--- src/rtl/hold_arb85.sv ---
// Bus-hold arbiter for the 8085 core: sequences HOLD/HLDA so NREQ requesters
// take turns on the bus, round-robin, with an optional tenure limit.
module hold_arb85 #(
  parameter int NREQ    = 4,
  parameter int IDW     = 2,
  parameter int MAXHOLD = 16,
  parameter int CNTW    = 8
) (
  input  logic            clk,
  input  logic            rst_,
  input  logic [NREQ-1:0] dreq,
  input  logic            hlda,
  output logic            hold,
  output logic [NREQ-1:0] dack,
  output logic            busy,
  output logic [IDW-1:0]  grant_id,
  output logic [2:0]      dbg_state
);

  typedef enum logic [2:0] {
    IDLE  = 3'd0,
    REQH  = 3'd1,
    GRANT = 3'd2,
    RELS  = 3'd3,
    WAITL = 3'd4
  } state_t;

  localparam logic [CNTW-1:0] LIMIT   = (MAXHOLD == 0) ? '0 : CNTW'(MAXHOLD - 1);
  localparam logic [CNTW-1:0] CNT_MAX = '1;

  // Handshake: hold stays high from REQH through GRANT; a requester may drive
  // the bus only while its dack bit is high, and dack only rises after hlda.
  state_t          state;
  logic [IDW-1:0]  rr_ptr;
  logic [CNTW-1:0] cnt;
  logic [IDW-1:0]  pick;
  logic [IDW-1:0]  next_ptr;
  logic [NREQ-1:0] own_mask;
  logic            own_req;
  logic            others;
  logic            tenure_up;

  // First set request at or above ptr, wrapping; lower offsets overwrite later.
  function automatic logic [IDW-1:0] rr_pick(input logic [NREQ-1:0] req,
                                             input logic [IDW-1:0]  ptr);
    int             idx;
    logic [IDW-1:0] sel;
    rr_pick = '0;
    for (int i = NREQ - 1; i >= 0; i--) begin
      idx = int'(ptr) + i;
      if (idx >= NREQ) idx = idx - NREQ;
      sel = IDW'(idx);
      if (req[sel]) rr_pick = sel;
    end
  endfunction

  assign pick      = rr_pick(dreq, rr_ptr);
  assign own_mask  = {{(NREQ-1){1'b0}}, 1'b1} << grant_id;
  assign own_req   = dreq[grant_id];
  assign others    = |(dreq & ~own_mask);
  assign tenure_up = (MAXHOLD != 0) && (cnt >= LIMIT) && others;
  assign next_ptr  = (grant_id == IDW'(NREQ - 1)) ? '0 : grant_id + 1'b1;
  assign dbg_state = state;

  always_ff @(posedge clk or negedge rst_) begin
    if (!rst_) begin
      state    <= IDLE;
      hold     <= 1'b0;
      dack     <= '0;
      busy     <= 1'b0;
      grant_id <= '0;
      rr_ptr   <= '0;
      cnt      <= '0;
    end else begin
      case (state)
        IDLE: begin
          if (|dreq) begin
            grant_id <= pick;
            hold     <= 1'b1;
            busy     <= 1'b1;
            state    <= REQH;
          end
        end
        REQH: begin
          if (hlda && own_req) begin
            dack  <= own_mask;
            cnt   <= '0;
            state <= GRANT;
          end else if (!own_req) begin
            hold  <= 1'b0;
            state <= RELS;
          end
        end
        GRANT: begin
          // Losing hlda mid-grant is a core protocol error: give the bus back.
          if (!own_req || !hlda || tenure_up) begin
            dack  <= '0;
            hold  <= 1'b0;
            state <= RELS;
          end else if (cnt != CNT_MAX) begin
            cnt <= cnt + 1'b1;
          end
        end
        RELS: begin
          rr_ptr <= next_ptr;
          state  <= WAITL;
        end
        WAITL: begin
          if (!hlda) begin
            busy  <= 1'b0;
            state <= IDLE;
          end
        end
        default: begin
          state <= IDLE;
          hold  <= 1'b0;
          dack  <= '0;
          busy  <= 1'b0;
        end
      endcase
    end
  end

endmodule

--- config.mk ---
export PLATFORM = ihp-sg13g2
export DESIGN_NAME = hold_arb85
export DESIGN_NICKNAME = d
export VERILOG_FILES = /design/src/rtl/hold_arb85.sv
export SDC_FILE = /design/constraint.sdc
export NUM_CORES = 1
export LEC_CHECK = 0
export CORE_MARGIN = 22
export CORE_UTILIZATION = 50
export CTS_CLUSTER_SIZE = 5
export DETAILED_ROUTE_END_ITERATION = 16
export DONT_BUFFER_PORTS = 1
export HOLD_SLACK_MARGIN = 0.02
export PLACE_DENSITY_LB_ADDON = 0.15
export SLEW_MARGIN = 10
export SYNTH_ARGS = -nofsm -noshare
export SYNTH_HDL_FRONTEND = slang
export SYNTH_SLANG_ARGS = --single-unit
--- constraint.sdc ---
create_clock -name clk -period 1.54 [get_ports clk]
set_clock_uncertainty 0.1 [all_clocks]
set_input_delay 0.077 -clock clk [delete_from_list [all_inputs] [get_ports clk]]
set_output_delay 0.077 -clock clk [all_outputs]
set_load 0.005 [all_outputs]
* Word level (Yosys, flattened, before mapping)
Cells that the tools add are included.
Storage, ports and cells: bits in registers 21, bits of input ports 7, output and inout port bits 11, word-level logic and storage cells 105
Cells by class: $add $sub $neg 9, $lt $le $gt $ge 10, eq/ne operators 15, shifts and indexed selects 1, mux-type cells 39, bitwise gates (word level) 5, reduce and logical (&&, ||, !) cells 19
Operators by type and width (number):
- two-way mux 8 bit | 3
- two-way mux 2 bit | 9
- inequality test 2 bit (second input constant) | 8
- one-hot mux 8 bit (2 select lines) | 1
- < comparator 2 x 3 -> 1 bit (second input constant) | 5
- two-way mux 3 bit | 5
- one-hot mux 3 bit (5 select lines) | 1
- one-hot mux 4 bit (3 select lines) | 1
- binary-select mux 1 bit (select 2 bit) | 5
- two-way mux 1 bit | 10
- greater-or-equal comparator 3 bit (second input constant) | 3
- adder 8 x 1 -> 8 bit (second input constant) | 1
- greater-or-equal comparator 8 x 4 -> 1 bit (second input constant) | 1
- two-way mux 4 bit | 2
- inequality test 8 bit (second input constant) | 1
- AND reduction 4 bit | 2
- OR reduction 4 bit | 2
- subtractor 2 x 1 -> 2 bit (second input constant) | 4
- adder 2 x 2 -> 3 bit (second input constant) | 2
- == test 3 x 2 -> 1 bit (second input constant) | 2
- AND reduction 3 bit | 2
- OR reduction 3 bit | 2
- AND reduction 5 bit | 1
- bitwise AND 4 bit | 1
- 19 further kinds | 24

* Logic depth before layout (Yosys ltp)
Gate-level depths: netlist of run 1.
depth in word-level cells 9, depth in mapped cells 7, gate-level depth less buffers 5

* Worst setup path before layout of run 1
OpenSTA, ideal clock, no wires.
kind flip-flop to flip-flop, from register grant_id[1], to register cnt[0], library setup time 0.128 ns, arrival 1.090 ns, data required time 1.312 ns, slack 0.223 ns, stages on the path, launching flop included 6, clock period less this slack 1.317 ns, cell sequence dfrbpq_1 -> mux4_1 -> nand2_2 -> or3_1 -> o21ai_1 -> o21ai_1
On the way: word-level cells in the longest chain between the ends 8, elaborated cells between the ends (all ways) 14, classes of those cells 2 x eq/ne; 1 x shift; 2 x mux; 2 x bitwise; 7 x reduce/logical
Ends and longest elaborated chain:
- start, declared | line 16 | output logic [IDW-1:0] grant_id,
- start signal, assigned | line 78 | grant_id <= pick;
- left shift 1 x 2 -> 4 bit | line 58 | assign own_mask = {{(NREQ-1){1'b0}}, 1'b1} << grant_id;
- NOT 4 bit | line 60 | assign others = |(dreq & ~own_mask);
- bitwise AND 4 bit | line 60
- OR reduction 4 bit | line 60
- logical AND 1 bit | line 61 | assign tenure_up = (MAXHOLD != 0) && (cnt >= LIMIT) && others;
- logical OR 1 bit | line 96 | if (!own_req || !hlda || tenure_up) begin
- inequality test 2 bit (no line)
- AND reduction 4 bit (no line) (*)
- end signal, assigned | line 101 | cnt <= cnt + 1'b1;
- end, declared | line 35 | logic [CNTW-1:0] cnt;
Mark *: on every way between the ends. The rest lies on a longest branch, timed or not. The select of a mux whose other input is x is not followed. A chain may end at the register's enable or synchronous reset.

* Worst setup path in the final report of run 1
from register grant_id[1], to register dack[1]
On the way: word-level cells in the longest chain between the ends 8, elaborated cells between the ends (all ways) 16, classes of those cells 2 x eq/ne; 1 x shift; 4 x mux; 2 x bitwise; 7 x reduce/logical
Ends and longest elaborated chain:
- left shift 1 x 2 -> 4 bit | line 58
- NOT 4 bit | line 60
- bitwise AND 4 bit | line 60
- OR reduction 4 bit | line 60
- logical AND 1 bit | line 61
- logical OR 1 bit | line 96
- inequality test 2 bit (no line)
- AND reduction 3 bit (no line)
- end signal, assigned | line 86 | dack <= own_mask;
- end, declared | line 14 | output logic [NREQ-1:0] dack,
Parallel ways exist; a longest one is shown, timed or not. The select of a mux whose other input is x is not followed.

==> results of run 1 <==
[synth_stat cells (2+ instances only)]
library cell and count:
nand2b_1 7, mux2_1 4, or3_1 2, a22oi_1 5, and2_1 4, a21oi_1 8, nor2b_1 4, dfrbpq_1 21
nand3_1 6, inv_1 13, a21o_1 4, o21ai_1 19, nand4_1 4, nor3_1 6, nand2_1 10, nor2_1 9
nor4_1 8, or4_1 2, buf_1 3
[registers in the layout (all words and copies together), names as in the netlist]
| name | cells |
|---|---|
| cnt | 8 |
| grant_id | 2 |
| rr_ptr | 2 |
| dack | 4 |
| busy | 1 |
| hold | 1 |
| dbg_state | 3 |
[final timing paths]
kind / startpoint / end / cells past startpoint
min reg2reg: rr_ptr[0] / rr_ptr[0] / 2
min in group asynchronous: rst_ / grant_id[1] / 2
max reg2reg: grant_id[1] / dack[1] / 6
max in group asynchronous: rst_ / cnt[7] / 3
max: grant_id[1] / dack[1] / 6
min: hlda / cnt[4] / 4
[layer usage]
layer | GRT usage | vias to the layer above | wire, µm | share of wire
Metal1 | - | 593 | - | -
Metal5 | 0 | - | 0 | 0
Metal2 | 0.125 | 571 | 2310 | 0.51
Metal4 | 0 | 0 | 141 | 0.031
Metal3 | 0.0834 | 33 | 2070 | 0.46
[critical path: stages, from the launching register on]
cell and delay, ps:
dfrbpq_1 220, buf_1 160, inv_1 100, or4_1 210
and3_2 120, o21ai_1 200, a21o_1 170
[report_power, final]
group | switching [µW] | internal (µW) | total [µW]
Sequential | 147 | 1020 | 1170
Combinational | 379 | 287 | 666
Clock | 121 | 70.8 | 192
[cell families (layout without fill, tap and decap cells)]
group / Yosys count / in the layout
buf+inv: 17 / 40
flops: 21 / 21
simple gates: 67 / 67
mux: 5 / 5
xor+xnor: 1 / 1
compound gates: 37 / 37
[stage by stage]
stage / instance area (µm²) / std cells
floorplan: 2260 / 148
global placement: 2290 / 154
detailed placement: 2290 / 154
CTS: 2450 / 168
global route: 2470 / 171
finish: 2470 / 171
[area by class of cell]
| class | count | share of cell area |
|---|---|---|
| clock inverters | 3 | 0.00661 |
| multi-input cells | 110 | 0.452 |
| flip-flops and latches | 21 | 0.416 |
| inverters | 13 | 0.0286 |
| repair buffers | 19 | 0.0778 |
| clock buffers | 5 | 0.0184 |
==> metrics.yaml, run 1 <==
clock_path_buffers: 2
drive_gt1_frac: 0.0409
n_tap_cell: 0
grt_max_degree: 22
worstPathArrival_ps: 1400
layout_commonest_cell: "dfrbpq_1"
cts-root-buf: "buf_2"
peakVddDrop_v: 0.0123
cts_tree: "built"
firstDrtPassIters: 4
cts_htree_levels: 2
grt_pass1_wl_um: 6980
cts_num_sinks: 21
area_growth_pct: 9.22
die_x_um: 111
leakage_uw: 0.122
mostFrequentLayoutCells: "dfrbpq_1 (21), o21ai_1 (19), inv_1 (16), buf_1 (13), nand2_1 (10)"
power.total_uw: 2030
antenna_found_initial: 0
layout_setup_ws_ps: 117
period_share: 0.924
remaining_drc_errors: 0
regArea_um2: 1030
io_pins: 18
max-cap-violations: 0
fill_cells: 244
cts_resized: 0
routabilityCongestion: 0.506
yosysWarnings: 1
multi_input_area_um2: 1120
dieArea_um2: 12400
fin_hold_ws_ps: 43.4
syn_avg_cell_area_um2: 15.3
diodes: 0
synth_area_leaders: "dfrbpq_1 (45%), o21ai_1 (7.6%), nor4_1 (3.8%), a21oi_1 (3.2%), mux2_1 (3.2%)"
core_area_um2: 4290
final_util: 0.576
wl_per_cell_um: 26.4
vias: 1197
syn_inst: 148
ys_seq_area_frac: 0.455
netlist.area_leader.share: 0.455
viasPerCell: 7.00
worst_pin_slew_ps: 236
drv_slew: 0
die_y_um: 111
first_global_vias: 1134
post-cts-setup-buffers: 0
synth-seq-cells: 21
initial_core_util: 0.528
cp-start-kind: "register"
rsz0062_at_grt: "no"
clock_latency_ps: 200
hold_buffers: 6
tns_ps: 0
io_buffers: 0
synth_comb_area_leader: "simple AND/OR/NAND/NOR gates"
holdCritPathClass: "input pin to register"
fmax_mhz: 703
yosys.area.top_type: "dfrbpq_1"
wirelength_um: 4520
hold_viol: 0
synth_flop_cell: "dfrbpq_1"
synth-compound-area-share: 0.161
gr-total-overflow: 0
crit_path_max_fanout: 6
syn_nets: 155
synth_cell_types: 28
synth_xor_area_frac: 0.00642
required_ps: 1510
crit_path_end_kind: "register"
p_per_area_nw_per_um2: 821
fin_crit_ps: 1420
hpwl_um: 3230
path_clk_slew_ps: 70
r2r_setup_slack_ps: 120
setup_viol: 0
outcome: "finished clean"
gr-usage-all-layers: 0.0509
numCtsBuffers: 5
nNetsFinal: 177
dr.first_iter.drc_count: 102
synthMuxAreaShare: 0.0489
slew_headroom: 0.906
antenna_left: 0
std_cell_rows: 17
crit_type: "register to register"
netlist_area_um2: 2260
synth_simple_gate_area_frac: 0.277
drv_fanout: 0
pre_cts_ws_ps: 158
(Power assumes the default switching activity.)
==> run 2, diff against run 1 <==
- CELL_PAD_IN_SITES_DETAIL_PLACEMENT: unset -> 0
- CELL_PAD_IN_SITES_GLOBAL_PLACEMENT: unset -> 1
- CORE_UTILIZATION: 50 -> 48
- REMOVE_ABC_BUFFERS: unset -> 1
==> run 2 against run 1 <==
Non-clock buffer count is 3 lower. Clock power about the same. Sequential share of layout area grew 0.53 points. Design area shrank 1.2%. Critical path type unchanged. Sequential cell count did not move. First-iteration DRC count shrank 35%. Clock-buffer cell count unchanged. Die area up 2.5%. Routed wire length is 5.5% lower. Via count shrank 5.6%. Total power fell by 0.85%.
==> metrics.yaml, run 2 (same netlist as run 1, synthesis figures left out) <==
outcome: "finished clean"
drv_slew: 0
routabilityCongestion: 0.495
firstDrtPassIters: 4
io_buffers: 0
holdCritPathClass: "input pin to register"
die_y_um: 113
n_tap_cell: 0
setup_viol: 0
diodes: 0
rsz0062_at_grt: "no"
largest_register_ffs: 8
cts_tree: "built"
fin_crit_ps: 1430
max-cap-violations: 0
cts-root-buf: "buf_2"
gr-total-overflow: 0
use_metal2: 0.122
cts_num_sinks: 21
first_global_vias: 1183
core_area_um2: 4380
busiest_layer: "Metal2"
worstPathArrival_ps: 1410
worst_pin_slew_ps: 238
die_x_um: 113
grt_util_metal4: 0.000769
crit_path_end_kind: "register"
layout_setup_ws_ps: 106
leakage_uw: 0.130
area_growth_pct: 7.86
layout_commonest_cell: "dfrbpq_1"
clock_path_buffers: 2
wl_per_cell_um: 25.4
regMostFlops: "cnt"
grt_max_degree: 22
hpwl_um: 3010
drive_gt1_frac: 0.0417
fmax_mhz: 698
antenna_found_initial: 0
p_per_area_nw_per_um2: 825
hold_viol: 0
path_clk_slew_ps: 70
period_share: 0.931
pre_cts_ws_ps: 136
crit_path_max_fanout: 8
grt_pass1_wl_um: 6990
mostFrequentLayoutCells: "dfrbpq_1 (21), o21ai_1 (19), inv_1 (16), buf_1 (11), nand2_1 (10)"
nNetsFinal: 174
initial_core_util: 0.517
power.total_uw: 2010
cp-start-kind: "register"
required_ps: 1510
drv_fanout: 0
antenna_left: 0
numCtsBuffers: 5
crit_type: "register to register"
dieArea_um2: 12700
gr-usage-all-layers: 0.0496
tns_ps: 0
dr.first_iter.drc_count: 66
cts_htree_levels: 2
wirelength_um: 4270
io_pins: 18
remaining_drc_errors: 0
viasPerCell: 6.73
clock_latency_ps: 200
slew_headroom: 0.905
post-cts-setup-buffers: 0
peakVddDrop_v: 0.00599
vias: 1130
final_util: 0.557
metal3_usage: 0.0807
std_cell_rows: 17
## run 2: worst paths after layout
path / start / end / slack, ps / depth (start not counted)
max: grant_id[1] / dbg_state[0] / 110 / 7
min: dreq[3] / grant_id[0] / 30 / 3
max reg2reg: grant_id[1] / dbg_state[0] / 110 / 7
min reg2reg: rr_ptr[0] / rr_ptr[0] / 200 / 2
max in group asynchronous: rst_ / dack[1] / 550 / 3
min in group asynchronous: rst_ / grant_id[1] / 470 / 2
## run 2: final cells by class
cell class / count / area, µm²
clock buffers: 5 / 45.4
clock inverters: 3 / 16.3
inverters: 13 / 70.8
multi-input cells: 110 / 1120
fillers: 251 / 1940
repair buffers: 16 / 161
flip-flops and latches: 21 / 1030
## run 2: report_power, final
part	switching, µW	internal [µW]
Combinational	343	278
Clock	122	70.9
Sequential	173	1020
Total	639	1370
## run 2: timing repair
item	4_1_cts	5_1_grt
resized for setup	0	0
endpoints found under the hold margin	26	0
hold buffers	5	0
## run 2: per-layer routing
layer / routed length, µm / vias to the layer above
Metal4: 94 / 0
Metal3: 2020 / 24
Metal1: - / 586
Metal5: 0 / -
Metal2: 2160 / 520
## run 2: worst max-delay path: stages (launching register included)
cell and delay [ps]:
dfrbpq_1 310, mux4_1 350, nand2_2 60, buf_1 160, buf_1 120, and2_1 90, o21ai_1 60, a21oi_1 70
## run 2: stage by stage
stage | hold slack [ps] | instance area, µm² | cells
after floorplan | 74.0 | 2220 | 144
after global placement | 83.3 | 2280 | 152
after detailed placement | 84.0 | 2280 | 152
after CTS | 22.4 | 2420 | 165
after global routing | 20.6 | 2440 | 168
final | 34.2 | 2440 | 168
